This design was run with modified .lib files in place of the original ASAP7 PDK's. Gate delays, capacitances and power were changed (see the excerpt below), so these are not the results of the original ASAP7. The PDK's .lef, .gds and wire RC files are unchanged.

`src/rtl/pattern_resp_misr.sv`:
```
// pattern_resp_misr: MISR response compactor with warm-up flush, sample capture and golden compare.
// Optional macro TOGGLE_CNT_EN adds a saturating toggle_cnt output counting response changes.
module pattern_resp_misr #(
  parameter int unsigned      RESP_W = 9,
  parameter int unsigned      SIG_W  = 16,
  parameter int unsigned      CNT_W  = 16,
  parameter int unsigned      WARMUP = 4,
  parameter logic [SIG_W-1:0] POLY   = 16'h002D
) (
  input  logic              blif_clk_net,
  input  logic              blif_reset_net,
  input  logic              start,
  input  logic              abort,
  input  logic [CNT_W-1:0]  num_samples,
  input  logic [SIG_W-1:0]  golden_sig,
  input  logic              resp_valid,
  input  logic [RESP_W-1:0] resp_in,
  output logic              busy,
  output logic              done,
  output logic              pass,
  output logic [SIG_W-1:0]  signature,
  output logic [CNT_W-1:0]  sample_cnt
`ifdef TOGGLE_CNT_EN
  ,
  output logic [CNT_W-1:0]  toggle_cnt
`endif
);

  typedef enum logic [1:0] {S_IDLE, S_WARMUP, S_CAPTURE, S_DONE} state_t;

  // Warm-up counter runs 0..WARMUP-1; the last value marks the exit edge.
  localparam logic [7:0] WARM_LAST = 8'((WARMUP > 0) ? WARMUP - 1 : 0);

  state_t             state_q, state_d;
  logic [7:0]         warm_q, warm_d;
  logic [CNT_W-1:0]   num_q, num_d;
  logic [SIG_W-1:0]   golden_q, golden_d;
  logic [SIG_W-1:0]   sig_q, sig_d;
  logic [CNT_W-1:0]   cnt_q, cnt_d;
  logic               pass_q, pass_d;

  logic               abort_run;
  logic               accept;
  logic [SIG_W-1:0]   resp_ext;
  logic [SIG_W-1:0]   fold_sig;
  logic [CNT_W-1:0]   cnt_inc;

  assign abort_run = abort && (state_q != S_IDLE);
  assign accept    = start && !abort_run && ((state_q == S_IDLE) || (state_q == S_DONE));

  always_comb begin
    state_d  = state_q;
    warm_d   = warm_q;
    num_d    = num_q;
    golden_d = golden_q;
    sig_d    = sig_q;
    cnt_d    = cnt_q;
    pass_d   = pass_q;

    resp_ext = '0;
    resp_ext[RESP_W-1:0] = resp_in;
    fold_sig = {sig_q[SIG_W-2:0], 1'b0} ^ (sig_q[SIG_W-1] ? POLY : '0) ^ resp_ext;
    cnt_inc  = cnt_q + 1'b1;

    if (abort_run) begin
      state_d = S_IDLE;
      pass_d  = 1'b0;
    end else if (accept) begin
      num_d    = num_samples;
      golden_d = golden_sig;
      sig_d    = '0;
      cnt_d    = '0;
      warm_d   = '0;
      pass_d   = 1'b0;
      // With no warm-up, an empty run must finish at once or the counter would wrap.
      if (WARMUP != 0) begin
        state_d = S_WARMUP;
      end else if (num_samples == '0) begin
        state_d = S_DONE;
        pass_d  = (golden_sig == '0);
      end else begin
        state_d = S_CAPTURE;
      end
    end else begin
      case (state_q)
        S_WARMUP: begin
          if (warm_q == WARM_LAST) begin
            if (num_q == '0) begin
              state_d = S_DONE;
              pass_d  = (golden_q == '0);
            end else begin
              state_d = S_CAPTURE;
            end
          end else begin
            warm_d = warm_q + 1'b1;
          end
        end
        S_CAPTURE: begin
          if (resp_valid) begin
            sig_d = fold_sig;
            cnt_d = cnt_inc;
            if (cnt_inc == num_q) begin
              state_d = S_DONE;
              pass_d  = (fold_sig == golden_q);
            end
          end
        end
        default: ;
      endcase
    end
  end

  always_ff @(posedge blif_clk_net or negedge blif_reset_net) begin
    if (!blif_reset_net) begin
      state_q  <= S_IDLE;
      warm_q   <= '0;
      num_q    <= '0;
      golden_q <= '0;
      sig_q    <= '0;
      cnt_q    <= '0;
      pass_q   <= 1'b0;
    end else begin
      state_q  <= state_d;
      warm_q   <= warm_d;
      num_q    <= num_d;
      golden_q <= golden_d;
      sig_q    <= sig_d;
      cnt_q    <= cnt_d;
      pass_q   <= pass_d;
    end
  end

  assign busy       = (state_q == S_WARMUP) || (state_q == S_CAPTURE);
  assign done       = (state_q == S_DONE);
  assign pass       = pass_q && done;
  assign signature  = sig_q;
  assign sample_cnt = cnt_q;

`ifdef TOGGLE_CNT_EN
  logic [CNT_W-1:0]  toggle_q, toggle_d;
  logic [RESP_W-1:0] prev_q, prev_d;

  // The previous-sample register starts at zero so the first sample compares against 0.
  always_comb begin
    toggle_d = toggle_q;
    prev_d   = prev_q;
    if (accept) begin
      toggle_d = '0;
      prev_d   = '0;
    end else if (!abort_run && (state_q == S_CAPTURE) && resp_valid) begin
      prev_d = resp_in;
      if ((resp_in != prev_q) && (toggle_q != '1)) begin
        toggle_d = toggle_q + 1'b1;
      end
    end
  end

  always_ff @(posedge blif_clk_net or negedge blif_reset_net) begin
    if (!blif_reset_net) begin
      toggle_q <= '0;
      prev_q   <= '0;
    end else begin
      toggle_q <= toggle_d;
      prev_q   <= prev_d;
    end
  end

  assign toggle_cnt = toggle_q;
`endif

endmodule

```
`config.mk`:
```
export PLATFORM = asap7
export DESIGN_NAME = pattern_resp_misr
export DESIGN_NICKNAME = d
export VERILOG_FILES = /design/src/rtl/pattern_resp_misr.sv
export SDC_FILE = /design/constraint.sdc
export NUM_CORES = 1
export LEC_CHECK = 0
export BUFFER_PORTS_ARGS = -buffer_cell BUFx2_ASAP7_75t_R
export CAP_MARGIN = 20
export CORE_ASPECT_RATIO = 0.7
export CORE_MARGIN = 1.2
export CORE_UTILIZATION = 60
export CORNER = TC
export CTS_CLUSTER_SIZE = 8
export DETAILED_ROUTE_END_ITERATION = 12
export PLACE_DENSITY_LB_ADDON = 0.08
export SYNTH_ARGS = -nofsm -noshare
export SYNTH_HDL_FRONTEND = slang
export SYNTH_SLANG_ARGS = --single-unit
export TC_NLDM_LIB_FILES = /design/modified/asap7sc7p5t_AO_RVT_TT_nldm_211120.lib /design/modified/asap7sc7p5t_INVBUF_RVT_TT_nldm_220122.lib /design/modified/asap7sc7p5t_OA_RVT_TT_nldm_211120.lib /design/modified/asap7sc7p5t_SIMPLE_RVT_TT_nldm_211120.lib /design/modified/asap7sc7p5t_SEQ_RVT_TT_nldm_220123.lib
```
`constraint.sdc`:
```
# times in ps, capacitances in fF
create_clock -name blif_clk_net -period 1265 [get_ports blif_clk_net]
set_input_delay 63.25 -clock blif_clk_net [delete_from_list [all_inputs] [get_ports blif_clk_net]]
set_output_delay 63.25 -clock blif_clk_net [all_outputs]
set_load 2 [all_outputs]
```
`asap7_excerpts/config.mk`:
```
# Excerpt of asap7/config.mk
# The design's config.mk overrides what is set with ?=.
export DONT_USE_CELLS          = *x1p*_ASAP7* *xp*_ASAP7*
export DONT_USE_CELLS          += SDF* ICG*
export IO_PLACER_H             ?= M4
export IO_PLACER_V             ?= M5
export MIN_ROUTING_LAYER       ?= M2
export MIN_CLK_ROUTING_LAYER   ?= M4
export MAX_ROUTING_LAYER       ?= M7
```
`asap7_excerpts/tech.lef`:
```
# Excerpt of asap7/lef/asap7_tech_1x_201209.lef
LAYER M1
  TYPE ROUTING ;
  DIRECTION VERTICAL ;
  PITCH 0.036 ;
  WIDTH 0.018 ;
END M1
LAYER M2
  TYPE ROUTING ;
  DIRECTION HORIZONTAL ;
  WIDTH 0.018 ;
  PITCH 0.045 0.036 ;
END M2
LAYER M3
  TYPE ROUTING ;
  DIRECTION VERTICAL ;
  PITCH 0.036 ;
  WIDTH 0.018 ;
END M3
LAYER M4
  TYPE ROUTING ;
  DIRECTION HORIZONTAL ;
  PITCH 0.048 ;
  WIDTH 0.024 ;
END M4
LAYER M5
  TYPE ROUTING ;
  DIRECTION VERTICAL ;
  PITCH 0.048 ;
  WIDTH 0.024 ;
END M5
LAYER M6
  TYPE ROUTING ;
  DIRECTION HORIZONTAL ;
  PITCH 0.064 ;
  WIDTH 0.032 ;
END M6
LAYER M7
  TYPE ROUTING ;
  DIRECTION VERTICAL ;
  PITCH 0.064 ;
  WIDTH 0.032 ;
  TYPE ROUTING ;
  DIRECTION VERTICAL ;
END M7
# Excerpt of asap7/lef/asap7sc7p5t_28_R_1x_220121a.lef
SITE asap7sc7p5t
  CLASS CORE ;
  SIZE 0.054 BY 0.270 ;
END asap7sc7p5t
```
`asap7_excerpts/setRC.tcl`:
```
# Excerpt of asap7/setRC.tcl
# kohm/um and fF/um, for estimates until the routed wires are extracted.
set_layer_rc -layer M2 -resistance 4.62311E-02 -capacitance 1.84542E-01
set_layer_rc -layer M3 -resistance 3.63251E-02 -capacitance 1.53955E-01
set_layer_rc -layer M4 -resistance 2.03083E-02 -capacitance 1.89434E-01
set_layer_rc -layer M5 -resistance 1.93005E-02 -capacitance 1.71593E-01
set_layer_rc -layer M6 -resistance 1.18619E-02 -capacitance 1.76146E-01
set_layer_rc -layer M7 -resistance 1.25311E-02 -capacitance 1.47030E-01
set_wire_rc -signal -resistance 3.23151E-02 -capacitance 1.73323E-01
set_wire_rc -clock -resistance 5.13971E-02 -capacitance 1.44549E-01
```
`asap7_excerpts/modified/cells.lib`:
```
/* modified .lib: these are not the original PDK's values */
/* An excerpt, not the whole library; the values are the modified ones that the flow read. Cells:
   for some kinds of gate, the type with the most instances after synthesis (run 1). Some cells of
   the worst setup path after layout (run 1) are included. Some of that path's arcs have their delay
   table, with only the index points near the path's slews and loads. Where several tables fit an
   arc's edges, the slowest sets its delay; tables that set no delay on this path are left out.
   Further tables are examples, with their first few index points only. All files have the units and
   conditions of the first. Other cells, attributes and tables are omitted. */
/* /design/modified/asap7sc7p5t_AO_RVT_TT_nldm_211120.lib (modified) */
library (asap7sc7p5t_AO_RVT_TT_nldm_211120) {
  delay_model : table_lookup;
  capacitive_load_unit (1,ff);
  leakage_power_unit : "1pW";
  time_unit : "1ps";
  voltage_unit : "1V";
  nom_voltage : 0.7;
  lu_table_template (delay_template_7x7_x1) {
    variable_1 : input_net_transition;
    variable_2 : total_output_net_capacitance;
  }
  power_lut_template (power_template_7x7_x1) {
    variable_1 : input_transition_time;
    variable_2 : total_output_net_capacitance;
  }
  cell (AO21x1_ASAP7_75t_R) {
    area : 0.08748;
    leakage_power () {
      value : 167.44;
    }
    pin (Y) {
      direction : output;
      function : "(A1 * A2) + (B)";
      internal_power () {
        related_pin : "B";
        when : "(!A1 * !A2)";
        rise_power (power_template_7x7_x1) {
          index_1 ("5, 10");
          index_2 ("0.72, 1.44");
          values ( \
            "0.0980398, 0.101972", \
            "0.0940046, 0.0977149" \
          );
        }
      }
    }
    pin (A1) {
      direction : input;
      capacitance : 0.405898;
    }
    pin (A2) {
      direction : input;
      capacitance : 0.416115;
    }
    pin (B) {
      direction : input;
      capacitance : 0.416638;
    }
  }
  cell (AOI211x1_ASAP7_75t_R) {
    area : 0.17496;
    pin (Y) {
      direction : output;
      function : "(!A1 * !B * !C) + (!A2 * !B * !C)";
      timing () {
        related_pin : "B";
        timing_sense : negative_unate;
        timing_type : combinational;
        when : "(!A1 * A2 * !C)";
        cell_rise (delay_template_7x7_x1) {
          index_1 ("20, 40");
          index_2 ("0.72, 1.44");
          values ( \
            "28.8787, 36.3463", \
            "34.9353, 43.8858" \
          );
        }
      }
    }
    pin (A1) {
      direction : input;
      capacitance : 0.599587;
    }
    pin (A2) {
      direction : input;
      capacitance : 0.660692;
    }
    pin (B) {
      direction : input;
      capacitance : 0.642891;
    }
    pin (C) {
      direction : input;
      capacitance : 0.703859;
    }
  }
}
/* /design/modified/asap7sc7p5t_INVBUF_RVT_TT_nldm_220122.lib (modified) */
library (asap7sc7p5t_INVBUF_RVT_TT_nldm_211120) {
  lu_table_template (delay_template_7x7_x1) {
    variable_1 : input_net_transition;
    variable_2 : total_output_net_capacitance;
  }
  cell (BUFx2_ASAP7_75t_R) {
    area : 0.0729;
    leakage_power () {
      value : 331.515;
    }
    pin (Y) {
      direction : output;
      function : "A";
      timing () {
        related_pin : "A";
        timing_sense : positive_unate;
        timing_type : combinational;
        cell_rise (delay_template_7x7_x1) {
          index_1 ("5, 10, 20");
          index_2 ("1.44, 2.88");
          values ( \
            "20.7383, 24.7986", \
            "22.9152, 26.8902", \
            "26.8713, 30.8731" \
          );
        }
      }
    }
    pin (A) {
      direction : input;
      capacitance : 0.491537;
    }
  }
  cell (INVx1_ASAP7_75t_R) {
    area : 0.04374;
    leakage_power () {
      value : 94.6438;
    }
    pin (Y) {
      direction : output;
      function : "!A";
      timing () {
        related_pin : "A";
        timing_sense : negative_unate;
        timing_type : combinational;
        cell_rise (delay_template_7x7_x1) {
          index_1 ("5, 10");
          index_2 ("0.72, 1.44, 2.88");
          values ( \
            "10.9133, 15.5492, 24.6093", \
            "13.745, 18.3531, 27.3544" \
          );
        }
      }
    }
    pin (A) {
      direction : input;
      capacitance : 0.51454;
    }
  }
}
/* /design/modified/asap7sc7p5t_OA_RVT_TT_nldm_211120.lib (modified) */
library (asap7sc7p5t_OA_RVT_TT_nldm_211120) {
  lu_table_template (delay_template_7x7_x1) {
    variable_1 : input_net_transition;
    variable_2 : total_output_net_capacitance;
  }
  cell (OA211x2_ASAP7_75t_R) {
    area : 0.11664;
    pin (Y) {
      direction : output;
      function : "(A1 * B * C) + (A2 * B * C)";
      timing () {
        related_pin : "B";
        timing_sense : positive_unate;
        timing_type : combinational;
        when : "(A1 * A2 * C)";
        cell_fall (delay_template_7x7_x1) {
          index_1 ("20, 40, 80");
          index_2 ("1.44, 2.88");
          values ( \
            "71.0404, 78.1614", \
            "84.4782, 91.5051", \
            "109.134, 116.356" \
          );
        }
      }
    }
    pin (A1) {
      direction : input;
      capacitance : 0.502735;
    }
    pin (A2) {
      direction : input;
      capacitance : 0.532415;
    }
    pin (B) {
      direction : input;
      capacitance : 0.405626;
    }
    pin (C) {
      direction : input;
      capacitance : 0.416588;
    }
  }
  cell (OA21x2_ASAP7_75t_R) {
    area : 0.10206;
    leakage_power () {
      value : 387.652;
    }
    pin (Y) {
      direction : output;
      function : "(A1 * B) + (A2 * B)";
    }
    pin (A1) {
      direction : input;
      capacitance : 0.571325;
    }
    pin (A2) {
      direction : input;
      capacitance : 0.602438;
    }
    pin (B) {
      direction : input;
      capacitance : 0.589834;
    }
  }
}
/* /design/modified/asap7sc7p5t_SIMPLE_RVT_TT_nldm_211120.lib (modified) */
library (asap7sc7p5t_SIMPLE_RVT_TT_nldm_211120) {
  lu_table_template (delay_template_7x7_x1) {
    variable_1 : input_net_transition;
    variable_2 : total_output_net_capacitance;
  }
  power_lut_template (power_template_7x7_x1) {
    variable_1 : input_transition_time;
    variable_2 : total_output_net_capacitance;
  }
  cell (AND2x2_ASAP7_75t_R) {
    area : 0.08748;
    leakage_power () {
      value : 194.722;
    }
    pin (Y) {
      direction : output;
      function : "(A * B)";
    }
    pin (A) {
      direction : input;
      capacitance : 0.468826;
    }
    pin (B) {
      direction : input;
      capacitance : 0.510532;
    }
  }
  cell (AND5x1_ASAP7_75t_R) {
    area : 0.11664;
    pin (Y) {
      direction : output;
      function : "(A * B * C * D * E)";
      timing () {
        related_pin : "B";
        timing_sense : positive_unate;
        timing_type : combinational;
        cell_rise (delay_template_7x7_x1) {
          index_1 ("20, 40");
          index_2 ("5.76, 11.52, 23.04");
          values ( \
            "58.7402, 81.5669, 125.882", \
            "63.0433, 85.8835, 130.192" \
          );
        }
      }
    }
    pin (A) {
      direction : input;
      capacitance : 0.49999;
    }
    pin (B) {
      direction : input;
      capacitance : 0.453632;
    }
    pin (C) {
      direction : input;
      capacitance : 0.452732;
    }
    pin (D) {
      direction : input;
      capacitance : 0.454128;
    }
    pin (E) {
      direction : input;
      capacitance : 0.489873;
    }
  }
  cell (NAND2x1_ASAP7_75t_R) {
    area : 0.08748;
    leakage_power () {
      value : 220.79;
    }
    pin (Y) {
      direction : output;
      function : "(!A) + (!B)";
      timing () {
        related_pin : "A";
        timing_sense : negative_unate;
        timing_type : combinational;
        cell_rise (delay_template_7x7_x1) {
          index_1 ("5, 10");
          index_2 ("0.72, 1.44");
          values ( \
            "15.5657, 20.0119", \
            "18.1387, 22.731" \
          );
        }
      }
    }
    pin (A) {
      direction : input;
      capacitance : 0.881263;
    }
    pin (B) {
      direction : input;
      capacitance : 0.881395;
    }
  }
  cell (NOR2x1_ASAP7_75t_R) {
    area : 0.08748;
    leakage_power () {
      value : 139.507;
    }
    pin (Y) {
      direction : output;
      function : "(!A * !B)";
      timing () {
        related_pin : "A";
        timing_sense : negative_unate;
        timing_type : combinational;
        cell_rise (delay_template_7x7_x1) {
          index_1 ("5, 10, 20");
          index_2 ("0.72, 1.44, 2.88");
          values ( \
            "13.7693, 17.9317, 26.1318", \
            "16, 20.1953, 28.438", \
            "19.5418, 24.2101, 32.497" \
          );
        }
      }
    }
    pin (A) {
      direction : input;
      capacitance : 0.791074;
    }
    pin (B) {
      direction : input;
      capacitance : 0.803572;
    }
  }
  cell (OR3x1_ASAP7_75t_R) {
    area : 0.08748;
    leakage_power () {
      value : 177.816;
    }
    pin (Y) {
      direction : output;
      function : "(A) + (B) + (C)";
    }
    pin (A) {
      direction : input;
      capacitance : 0.479122;
    }
    pin (B) {
      direction : input;
      capacitance : 0.44798;
    }
    pin (C) {
      direction : input;
      capacitance : 0.448212;
    }
  }
  cell (OR4x1_ASAP7_75t_R) {
    area : 0.10206;
    pin (Y) {
      direction : output;
      function : "(A) + (B) + (C) + (D)";
      timing () {
        related_pin : "B";
        timing_sense : positive_unate;
        timing_type : combinational;
        cell_fall (delay_template_7x7_x1) {
          index_1 ("40, 80, 160, 320");
          index_2 ("2.88, 5.76, 11.52");
          values ( \
            "67.1398, 81.1517, 106.125", \
            "76.8218, 91.2263, 116.46", \
            "91.675, 106.254, 131.827", \
            "115.216, 130.278, 156.153" \
          );
        }
      }
    }
    pin (A) {
      direction : input;
      capacitance : 0.482902;
    }
    pin (B) {
      direction : input;
      capacitance : 0.447003;
    }
    pin (C) {
      direction : input;
      capacitance : 0.443699;
    }
    pin (D) {
      direction : input;
      capacitance : 0.459458;
    }
  }
  cell (TIEHIx1_ASAP7_75t_R) {
    area : 0.04374;
    leakage_power () {
      value : 2.09563;
    }
    pin (H) {
      direction : output;
      function : "1";
    }
  }
  cell (XNOR2x2_ASAP7_75t_R) {
    area : 0.16038;
    leakage_power () {
      value : 463.613;
    }
    pin (Y) {
      direction : output;
      function : "(A * B) + (!A * !B)";
      timing () {
        related_pin : "A";
        timing_sense : positive_unate;
        timing_type : combinational;
        when : "B";
        cell_rise (delay_template_7x7_x1) {
          index_1 ("5, 10, 20");
          index_2 ("1.44, 2.88");
          values ( \
            "24.5785, 28.7265", \
            "25.8744, 30.0219", \
            "28.3977, 32.5314" \
          );
        }
      }
      internal_power () {
        related_pin : "B";
        when : "!A";
        rise_power (power_template_7x7_x1) {
          index_1 ("5, 10");
          index_2 ("1.44, 2.88");
          values ( \
            "0.362371, 0.368171", \
            "0.359442, 0.365001" \
          );
        }
      }
    }
    pin (A) {
      direction : input;
      capacitance : 0.778124;
    }
    pin (B) {
      direction : input;
      capacitance : 0.752278;
    }
  }
}
/* /design/modified/asap7sc7p5t_SEQ_RVT_TT_nldm_220123.lib (modified) */
library (asap7sc7p5t_SEQ_RVT_TT_nldm_220123) {
  lu_table_template (delay_template_7x7) {
    variable_1 : input_net_transition;
    variable_2 : total_output_net_capacitance;
  }
  power_lut_template (passive_power_template_7x1) {
    variable_1 : input_transition_time;
  }
  cell (DFFASRHQNx1_ASAP7_75t_R) {
    area : 0.37908;
    leakage_power () {
      value : 738.701;
    }
    pin (QN) {
      direction : output;
      function : "IQN";
      timing () {
        related_pin : "CLK";
        timing_sense : non_unate;
        timing_type : rising_edge;
        cell_fall (delay_template_7x7) {
          index_1 ("20, 40, 80");
          index_2 ("1.44, 2.88, 5.76");
          values ( \
            "96.0897, 109.905, 130.321", \
            "104.7, 118.52, 138.942", \
            "117.192, 131.016, 151.444" \
          );
        }
      }
    }
    pin (CLK) {
      direction : input;
      capacitance : 0.416609;
      internal_power () {
        when : "(!D * !RESETN * !SETN * !QN)";
        rise_power (passive_power_template_7x1) {
          index_1 ("5, 10");
          values ( \
            "0.20026, 0.198081" \
          );
        }
      }
    }
    pin (D) {
      direction : input;
      capacitance : 0.505511;
    }
    pin (RESETN) {
      direction : input;
      capacitance : 0.665811;
    }
    pin (SETN) {
      direction : input;
      capacitance : 0.971505;
    }
    ff (IQN,IQNN) {
      clear : "!SETN";
      clocked_on : "CLK";
      next_state : "!D";
      preset : "!RESETN";
    }
  }
}
```
(results with the modified .lib)
# --- Cells and area after synthesis (run 1), for the excerpt's cell types ---
synth_cells_by_type:
  columns: ["cell", "count", "total_area_um2"]
  rows:
  - ["DFFASRHQNx1", 75, 28.431]
  - ["AO21x1", 60, 5.249]
  - ["BUFx2", 56, 4.082]
  - ["INVx1", 43, 1.881]
  - ["NOR2x1", 35, 3.062]
  - ["XNOR2x2", 34, 5.453]
  - ["OR3x1", 25, 2.187]
  - ["OA21x2", 24, 2.449]
  - ["AND2x2", 14, 1.225]
  - ["NAND2x1", 10, 0.875]
  - ["AND5x1", 9, 1.050]
  - ["OR4x1", 9, 0.919]
  - ["OA211x2", 6, 0.700]
  - ["AOI211x1", 2, 0.350]
  - ["TIEHIx1", 1, 0.044]
  - ["other types (18)", 84, 10.104]
  - ["all cells", 487, 68.059]

# --- Worst setup path after layout (run 1), arc by arc ---
# Extracted parasitics: loads include the wires, and delays are computed at the effective capacitance, not at the whole load.
layout_path_start:
  kind: "register to register"
  launch_clock_arrival_ps: 76.1
layout_path_arcs:
  columns: ["cell", "pins", "edges", "input_wire_delay_ps", "input_transition_ps", "load_cap_fF", "cell_delay_ps", "out_arrival_ps"]
  rows:
  - ["DFFASRHQNx1", "CLK to QN", "rise to fall", 0.0, 26.2, 4.90, 126.6, 202.8]
  - ["OR4x1", "B to Y", "fall to fall", 0.4, 81.8, 6.92, 95.8, 299.0]
  - ["OR3x2", "A to Y", "fall to fall", 1.8, 75.1, 3.77, 73.0, 373.8]
  - ["OA211x2", "B to Y", "fall to fall", 0.4, 31.1, 0.79, 75.3, 449.4]
  - ["AOI211x1", "B to Y", "fall to rise", 0.0, 24.8, 0.49, 27.8, 477.3]
  - ["AND5x1", "B to Y", "rise to rise", 0.0, 31.9, 2.22, 47.1, 524.5]
  - ["AND3x1", "C to Y", "rise to rise", 0.4, 28.4, 0.52, 25.4, 550.3]
  - ["AO221x1", "B1 to Y", "rise to rise", 0.1, 10.8, 0.55, 41.2, 591.6]
layout_path_end:
  t_arrival_ps: 591.6
  required_ps: 1313.5
  setup_slack_ps: 721.9

(results with the modified .lib)
==> results.py, run 1 <==
metrics = {
    "outcome": {
        "status": "completed",
    },
    "cells_and_area": {
        "drive_above_1_share": 0.3328,
        "finalNetCount": 639,
        "layout_common_cells": "82 x BUFx2, 75 x DFFASRHQNx1, 75 x TIEHIx1, 60 x AO21x1, 43 x INVx1",
        "layout_commonest_cell": "BUFx2",
        "finalCoreUtilization": 0.6994,
        "diodes": 0,
        "syn_to_final_growth_pct": 12.19,
        "fill_cells": 626,
    },
    "global_routing": {
        "overflow": 0,
        "grt_pass1_wl_mm": 2.166,
        "grt_max_degree": 76,
        "grt_pass1_vias": 4338,
        "grt_use_total": 0.09912,
    },
    "yosys": {
        "ys_seq_area_frac": 0.4177,
        "ys_warn_count": 1,
        "netlist_instances": 487,
        "netlist_area_sq_um": 68.06,
        "postSynthAreaPerCell_sq_um": 0.1398,
        "synth_cell_type_count": 33,
        "synth-seq-cells": 75,
    },
    "setup_path": {
        "r2r_end": "state_q[0]",
        "ff2ff_path_depth": 7,
        "cp-start-kind": "flop",
        "worst-r2r-setup-slack_ps": 722,
        "cp_max_fo": 9,
        "arrival_ps": 592,
        "crit_path_start": "sample_cnt[1]",
        "endpoint_kind": "flop",
        "required_ps": 1313,
        "path_class": "reg2reg",
        "r2r_start": "sample_cnt[1]",
        "critPathCapture": "state_q[0]",
    },
    "placed_design": {
        "port-buffer-count": 80,
        "post-place-ws_ps": 729.3,
        "dp_hpwl_mm": 1.001,
        "gp_congestion": 0.5914,
    },
    "cts": {
        "cts-resized-gates": 0,
        "post_cts.repair.setup_buffers": 0,
        "path_clk_slew_ps": 28,
        "cts_tree": "done",
        "clock-sinks": 75,
        "clock_path_buffers": 2,
        "clock_latency_ps": 77,
        "numCtsBuffers": 9,
        "ctsRootBufferMaster": "BUFx4",
        "hold_buffers": 0,
        "htreeDepth": 3,
    },
    "timing": {
        "clock_skew_ps": 4.998,
        "timing.hold.ws_ps": 10.57,
        "hold_viol": 0,
        "slew_headroom": 0.09135,
        "finalSetupTns_ps": 0,
        "fin_ws_ps": 721.9,
        "slew_violations": 0,
        "worstMarginPinSlew_ps": 290.8,
        "finalCriticalPeriod_ps": 543.1,
        "finalSetupViolations": 0,
        "post-route-period-util": 0.4293,
        "fmax_mhz": 1841,
        "rsz0062_at_grt": "no",
    },
    "routing": {
        "via_per_inst": 7.121,
        "drt_pass1_iterations": 4,
        "drtIter0Drc": 142,
        "final_antenna_net_count": 0,
        "wire_per_inst_microns": 2.048,
        "routed_wl_mm": 1.356,
        "drc": 0,
        "vias": 4714,
    },
    "job": {
        "maxCapViolations": 0,
    },
    "pwr": {
        "powerDensity_nw_per_um2": 4053,
        "leakage_nw": 106.8,
        "irDropWorstVdd_mv": 0.7899,
    },
    "floorplan": {
        "chipWidth_microns": 15.13,
        "row_count": 32,
        "design.core.area_sq_um": 109.2,
        "start_util": 0.6234,
        "die_area_sq_um": 171.1,
        "die_h_microns": 11.31,
        "ios": 81,
    },
    "hold_path": {
        "min_from": "golden_sig[10]",
        "hold_path_class": "in2reg",
    },
}
## cells in the mapped netlist, drive strengths merged
master / n / area, sq um
AND3: 9 / 0.7873
NAND2: 10 / 0.8748
XNOR2: 36 / 5.803
TIEHI: 1 / 0.04374
OA211: 6 / 0.6998
AOI211: 2 / 0.3499
AOI221: 1 / 0.2041
OR3: 26 / 2.289
OA21: 24 / 2.449
BUF: 63 / 4.841
OAI21: 22 / 2.566
AND4: 12 / 1.225
OAI22: 1 / 0.1458
AOI21: 1 / 0.1166
INV: 44 / 1.939
XOR2: 15 / 2.406
AO32: 3 / 0.3499
DFFASRHQN: 75 / 28.43
NOR2: 35 / 3.062
OR4: 9 / 0.9185
AO221: 2 / 0.2916
AND2: 14 / 1.225
AND5: 9 / 1.050
AO21: 60 / 5.249
OR2: 4 / 0.3499
NOR3: 1 / 0.1604
OR5: 2 / 0.2333
## stage by stage
step	instances	instance area (sq um)	power, mW
final	662	76.36	0.3095
after global routing	662	76.36	0.3238
after CTS	662	76.36	0.3098
after detailed placement	646	74.50	0.2684
after global placement	646	74.50	0.2663
after floorplan	561	71.30	0.2552
## worst max-delay path, cell delays in order, from the launching register on
cell	delay, ps
DFFASRHQNx1	127
OR4x1	96
OR3x2	73
OA211x2	75
AOI211x1	28
AND5x1	47
AND3x1	25
AO221x1	41
## cell families (layout without fill, tap and decap cells)
group | Yosys count | count (layout) | synth area share
other | 1 | 75 | 0.0006427
DFF | 75 | 75 | 0.4177
AOI/OAI and AO/OA | 122 | 122 | 0.1825
and+or+nand+nor | 131 | 131 | 0.1789
buffers and inverters | 107 | 144 | 0.09961
xor gates and xnor gates | 51 | 51 | 0.1206
## worst min-delay path by stage
stage                     cells past startpoint            to  slack (ps)
after floorplan                               0   golden_q[0]          31
after global placement                        2  golden_q[10]         101
after detailed placement                      2  golden_q[14]         101
after CTS                                     2  golden_q[10]           9
after global routing                          2   golden_q[3]           6
final                                         2  golden_q[10]          11
## sequential cells by signal, indices dropped and copies added, names as in the netlist
| signal | count |
|---|---|
| golden_q | 16 |
| num_q | 16 |
| pass_q | 1 |
| sample_cnt | 16 |
| signature | 16 |
| state_q | 2 |
| warm_q | 8 |
## final cells by class
| class | count | area [sq um] | share of cell area |
|---|---|---|---|
| multi-input cells | 304 | 32.81 | 0.4296 |
| repair buffers | 84 | 6.182 | 0.08096 |
| well taps | 64 | 1.866 | 0.02444 |
| clock buffers | 14 | 1.677 | 0.02196 |
| clock inverters | 2 | 0.1750 | 0.002291 |
| inverters | 44 | 1.939 | 0.02540 |
| tie cells | 75 | 3.281 | 0.04296 |
| flip-flops and latches | 75 | 28.43 | 0.3724 |
## metal layers
| layer | vias up | global-route usage | wire, microns |
|---|---|---|---|
| M3 | 358 | 0.1765 | 594 |
| M5 | 0 | 0.02771 | 50 |
| M1 | 1743 | - | - |
| M7 | - | 0 | 0 |
| M2 | 2560 | 0.2526 | 526 |
| M6 | 0 | 0 | 0 |
| M4 | 53 | 0.03198 | 185 |
## report_power, final
group	switching [mW]	internal [mW]	total, mW
Combinational	0.0756	0.0881	0.164
Clock	0.0229	0.0188	0.0417
Sequential	0.0304	0.0735	0.104
(Power assumes the default switching activity.)
==> run 2, diff against run 1 <==
--- a/config.mk
+++ b/config.mk
@@ -9,7 +9,7 @@
 export CAP_MARGIN = 20
 export CORE_ASPECT_RATIO = 0.7
 export CORE_MARGIN = 1.2
-export CORE_UTILIZATION = 60
+export CORE_UTILIZATION = 58
 export CORNER = TC
 export CTS_CLUSTER_SIZE = 8
 export DETAILED_ROUTE_END_ITERATION = 12
==> constraint.sdc (replaced) <==
# times in ps, capacitances in fF
create_clock -name blif_clk_net -period 510 [get_ports blif_clk_net]
set_input_delay 25.5 -clock blif_clk_net [delete_from_list [all_inputs] [get_ports blif_clk_net]]
set_output_delay 25.5 -clock blif_clk_net [all_outputs]
set_load 2 [all_outputs]
(results with the modified .lib)
==> run 2 against run 1 <==
  * The flow now finishes with violations (hold timing)
  * Largest cell class unchanged
  * Final cell count grew 13%
  * First-iteration DRC count shrank 32%
  * Routed wire length rose by 3.2%
==> results.py, run 2 (synthesized netlist as in run 1, its figures left out) <==
metrics = {
    "outcome": {
        "status": "finished with violations",
        "violations": "hold timing",
    },
    "timing": {
        "fmax_mhz": 2043,
        "hold_viol": 2,
        "rsz0062_at_grt": "no",
        "post-route-period-util": 0.9598,
        "finalCriticalPeriod_ps": 489.5,
        "timing.hold.ws_ps": -2.825,
        "finalSetupTns_ps": 0,
        "slew_violations": 0,
        "clock_skew_ps": 4.728,
        "worstMarginPinSlew_ps": 266.3,
        "finalSetupViolations": 0,
        "slew_headroom": 0.1677,
    },
    "pwr": {
        "leakage_nw": 124.8,
        "pwr-share-comb": 0.573,
        "switching_share": 0.4233,
        "internal-power_mw": 0.4433,
        "p_seq_frac": 0.316,
        "p_switching_mw": 0.3255,
        "irDropWorstVdd_mv": 1.966,
        "power_mw": 0.7689,
        "p_clk_frac": 0.111,
        "powerDensity_nw_per_um2": 9300,
    },
    "floorplan": {
        "row_count": 33,
        "design.core.area_sq_um": 114.5,
        "start_util": 0.5943,
        "chipWidth_microns": 15.35,
        "die_area_sq_um": 175.9,
        "die_h_microns": 11.46,
        "ios": 81,
    },
    "setup_path": {
        "cp_max_fo": 6,
        "crit_chain": "OR4x1 > OR3x2 > OA211x2 > AOI211x1 > AND5x1 > AND3x1 > AO221x1",
        "required_ps": 558,
        "endpoint_kind": "flop",
        "slowest_delay_ps": 102,
        "arrival_ps": 537,
        "cp-start-kind": "flop",
        "path_class": "reg2reg",
        "worst-r2r-setup-slack_ps": 21,
        "slowest_stage": "DFFASRHQNx1",
    },
    "global_routing": {
        "overflow": 0,
        "grt_pass1_vias": 4681,
        "grt_use_total": 0.09901,
        "grt_pass1_wl_mm": 2.225,
        "grt_max_degree": 76,
    },
    "placed_design": {
        "placedInstanceArea_sq_um": 76.37,
        "port-buffer-count": 80,
        "gp_congestion": 0.5522,
        "dp_hpwl_mm": 1.033,
    },
    "cells_and_area": {
        "layout_common_cells": "149 x BUFx2, 75 x DFFASRHQNx1, 75 x TIEHIx1, 60 x AO21x1, 43 x INVx1",
        "finalCoreUtilization": 0.7221,
        "fin_area_sq_um": 82.68,
        "drive_above_1_share": 0.4175,
        "syn_to_final_growth_pct": 21.49,
        "diodes": 0,
        "layout_commonest_cell": "BUFx2",
        "finalNetCount": 727,
    },
    "routing": {
        "final_antenna_net_count": 0,
        "drc": 0,
        "routed_wl_mm": 1.400,
        "wire_per_inst_microns": 1.864,
        "vias": 5077,
        "drt_pass1_iterations": 4,
        "drtIter0Drc": 97,
        "via_per_inst": 6.760,
    },
    "cts": {
        "clock_path_buffers": 2,
        "clock_latency_ps": 76,
        "post_cts.repair.setup_buffers": 0,
        "path_clk_slew_ps": 28,
        "ctsRootBufferMaster": "BUFx4",
        "hold_buffers": 68,
        "cts_tree": "done",
        "cts-resized-gates": 0,
        "htreeDepth": 3,
        "clock-sinks": 75,
        "numCtsBuffers": 9,
    },
    "hold_path": {
        "hold_path_class": "in2async",
    },
    "job": {
        "maxCapViolations": 0,
    },
}
==> run 2: changes by cell type in the layout (fill, tap and decap cells not counted), sizes merged <==
cell / before / now
BUF: 98 / 182
INV: 46 / 49
==> run 2: per-layer routing <==
layer	global-route usage	wire length, microns	vias up
M1	-	-	1918
M2	0.2391	522	2743
M3	0.1834	636	358
M4	0.03394	178	58
M5	0.03266	62	0
M6	0	0	0
M7	0	0	-
==> run 2: critical path: cells and delay by family (launching register included) <==
| kind | cells | cell delay (ps) |
|---|---|---|
| simple gates | 4 | 215 |
| compound gates | 3 | 144 |
| flops | 1 | 102 |
==> run 2: power by group through the flow <==
stage / clock network (mW) / registers (mW) / logic, mW
after CTS: 0.0861 / 0.243 / 0.440
after floorplan: 0 / 0.238 / 0.395
after detailed placement: 0 / 0.246 / 0.431
after global placement: 0 / 0.245 / 0.426
final: 0.0851 / 0.243 / 0.441
after global routing: 0.0913 / 0.248 / 0.464
==> run 2: final cells by class <==
cell class | count | area, sq um
multi-input combinational | 304 | 32.81
fill | 613 | 31.83
sequential | 75 | 28.43
timing repair buffer | 172 | 12.95
tie | 75 | 3.281
inverter | 44 | 1.939
tap | 66 | 1.925
clock buffer | 10 | 0.9914
clock inverter | 5 | 0.3645
==> run 2: worst paths after layout <==
check	cells after the start	endpoint	from
worst max register to register	7	state_q[0]	sample_cnt[1]
max in group asynchronous	3	num_q[4]	blif_reset_net
worst min-delay path	3	signature[5]	blif_reset_net
worst min register to register	2	warm_q[1]	warm_q[1]
min in group blif_clk_net	4	signature[7]	resp_in[7]
worst max-delay path	7	state_q[0]	sample_cnt[1]
==> run 2: stage by stage <==
step | setup slack [ps] | instances
after floorplan | 0.2449 | 561
after global placement | 27.93 | 668
after detailed placement | 24.61 | 668
after CTS | 22.71 | 751
after global routing | 7.135 | 751
final | 20.51 | 751
==> run 3, diff against run 2 <==
--- a/config.mk
+++ b/config.mk
@@ -7,7 +7,7 @@
 export LEC_CHECK = 0
 export BUFFER_PORTS_ARGS = -buffer_cell BUFx2_ASAP7_75t_R
 export CAP_MARGIN = 20
-export CORE_ASPECT_RATIO = 0.7
+export CORE_ASPECT_RATIO = 1.4
 export CORE_MARGIN = 1.2
 export CORE_UTILIZATION = 58
 export CORNER = TC
(results with the modified .lib)
==> run 3 against run 2 <==
  * Final cell count up 3.7%
  * Routed wire length up 6.6%
  * Clock-buffer cell count up 4
  * Critical endpoint is now pass_q
  * Highest routed layer unchanged
  * Fmax down 0.58%
  * Core utilization up 2.5 points
  * First-iteration DRC count up 64%
  * Worst setup slack worse by 2.9 ps
  * Non-clock buffer count up 1
  * Via count down 0.57%
  * The flow now finishes without violations
==> results.py, run 3 (synthesized netlist as in run 1, its figures left out) <==
metrics = {
    "timing": {
        "slew_headroom": 0.4998,
        "clock_skew_ps": 4.899,
        "hold_viol": 0,
        "rsz0062_at_grt": "no",
        "post-route-period-util": 0.9654,
        "worstMarginPinSlew_ps": 160.1,
        "fin_ws_ps": 17.64,
        "finalSetupTns_ps": 0,
        "finalSetupViolations": 0,
        "finalCriticalPeriod_ps": 492.4,
        "fmax_mhz": 2031,
        "slew_violations": 0,
    },
    "floorplan": {
        "row_count": 46,
        "ios": 81,
        "chipWidth_microns": 11.56,
        "design.core.area_sq_um": 112.7,
        "die_h_microns": 15.22,
        "die_area_sq_um": 175.8,
        "start_util": 0.6040,
    },
    "cells_and_area": {
        "syn_to_final_growth_pct": 23.76,
        "diodes": 0,
        "finalNetCount": 728,
        "drive_above_1_share": 0.4192,
        "stdcell_count": 779,
        "layout_commonest_cell": "BUFx2",
        "multi_input_area_sq_um": 32.81,
        "seqCellArea_sq_um": 28.43,
        "fill_cells": 566,
        "layout_common_cells": "150 x BUFx2, 75 x DFFASRHQNx1, 75 x TIEHIx1, 60 x AO21x1, 43 x INVx1",
    },
    "routing": {
        "drt_pass1_iterations": 4,
        "dr_wl_m4_microns": 140,
        "wl_m2_microns": 476,
        "wire_per_inst_microns": 1.915,
        "routed_wl_mm": 1.492,
        "vias": 5048,
        "wl_m3_microns": 821,
        "drc": 0,
        "via_per_inst": 6.480,
        "drtIter0Drc": 159,
        "final_antenna_net_count": 0,
    },
    "placed_design": {
        "gp_congestion": 0.5688,
        "dpl.cell_count": 694,
        "post-place-ws_ps": 26.41,
        "dp_hpwl_mm": 1.095,
        "port-buffer-count": 80,
    },
    "setup_path": {
        "endpoint_kind": "flop",
        "arrival_ps": 544,
        "cp-start-kind": "flop",
        "required_ps": 561,
        "cp_max_fo": 8,
        "path_class": "reg2reg",
    },
    "cts": {
        "clock-sinks": 75,
        "cts_tree": "done",
        "post_cts.repair.setup_buffers": 0,
        "numCtsBuffers": 9,
        "htreeDepth": 3,
        "ctsRootBufferMaster": "BUFx4",
        "clock_path_buffers": 2,
        "path_clk_slew_ps": 28,
        "clock_latency_ps": 77,
    },
    "pwr": {
        "irDropWorstVdd_mv": 2.638,
        "powerDensity_nw_per_um2": 9490,
        "leakage_nw": 127.9,
        "power_mw": 0.7993,
    },
    "global_routing": {
        "grt_pass1_vias": 4972,
        "overflow": 0,
        "grt_max_degree": 49,
        "grt_use_total": 0.1057,
        "grt_pass1_wl_mm": 2.384,
    },
    "job": {
        "maxCapViolations": 0,
    },
    "outcome": {
        "status": "completed",
    },
    "hold_path": {
        "hold_path_class": "in2async",
    },
}
==> run 3: changes by cell type in the layout (fill, tap and decap cells not counted), sizes merged <==
cell  previous run  this run
BUF            182       187
INV             49        46
==> run 3: layout make-up <==
type                    instances  area share
tie cells                      75     0.03895
inverters                      44     0.02302
clock inverters                 2    0.001731
repair buffers                173      0.1553
multi-input cells             304      0.3895
flip-flops and latches         75      0.3375
clock buffers                  14     0.02216
well taps                      92     0.03185
==> run 3: repair_timing <==
item                                    in CTS  in global routing
hold buffers                                69                  0
hold endpoints to repair                    65                  0
gates resized for setup                      0                  0
endpoints found under the setup margin       0                  0
==> run 3: final timing paths <==
path / start / endpoint / slack (ps) / cells after the start
min: blif_reset_net / sample_cnt[6] / 3 / 3
max: sample_cnt[4] / pass_q / 18 / 8
min reg2reg: warm_q[4] / warm_q[4] / 109 / 2
max reg2reg: sample_cnt[4] / pass_q / 18 / 8
max in group asynchronous: blif_reset_net / golden_q[7] / 459 / 3
min in group blif_clk_net: resp_in[6] / signature[6] / 4 / 4
==> run 3: power breakdown <==
group	internal (mW)	switching, mW	leakage (nW)
combinational	0.233	0.210	91.1
sequential	0.182	0.0650	30.6
clock	0.0523	0.0568	6.21
total	0.468	0.331	128
==> run 3: metal layers <==
| metal | up-vias | part of all wire | track usage |
|---|---|---|---|
| M2 | 2744 | 0.32 | 0.2131 |
| M1 | 1923 | - | - |
| M4 | 53 | 0.094 | 0.02787 |
| M6 | 0 | 0 | 0 |
| M7 | - | 0 | 0 |
| M3 | 328 | 0.55 | 0.2378 |
| M5 | 0 | 0.036 | 0.03282 |
==> run 3: through the flow <==
stage          hold slack [ps]  area, sq um  utilization
2_1_floorplan           -6.667        71.30            -
3_3_place_gp             41.33        77.19       0.6850
3_5_place_dp             41.40        77.19       0.6850
4_1_cts                  1.940        84.23       0.7475
5_1_grt                  1.446        84.23       0.7475
6_report                 2.816        84.23       0.7475
==> run 3: critical path, cell delays in order, from the launching register on <==
cell         delay, ps
DFFASRHQNx1        108
OR5x1               72
OR3x1               53
BUFx3               41
OA21x2              52
OA211x2             62
AND4x1              25
AOI211x1            24
OR3x1               28
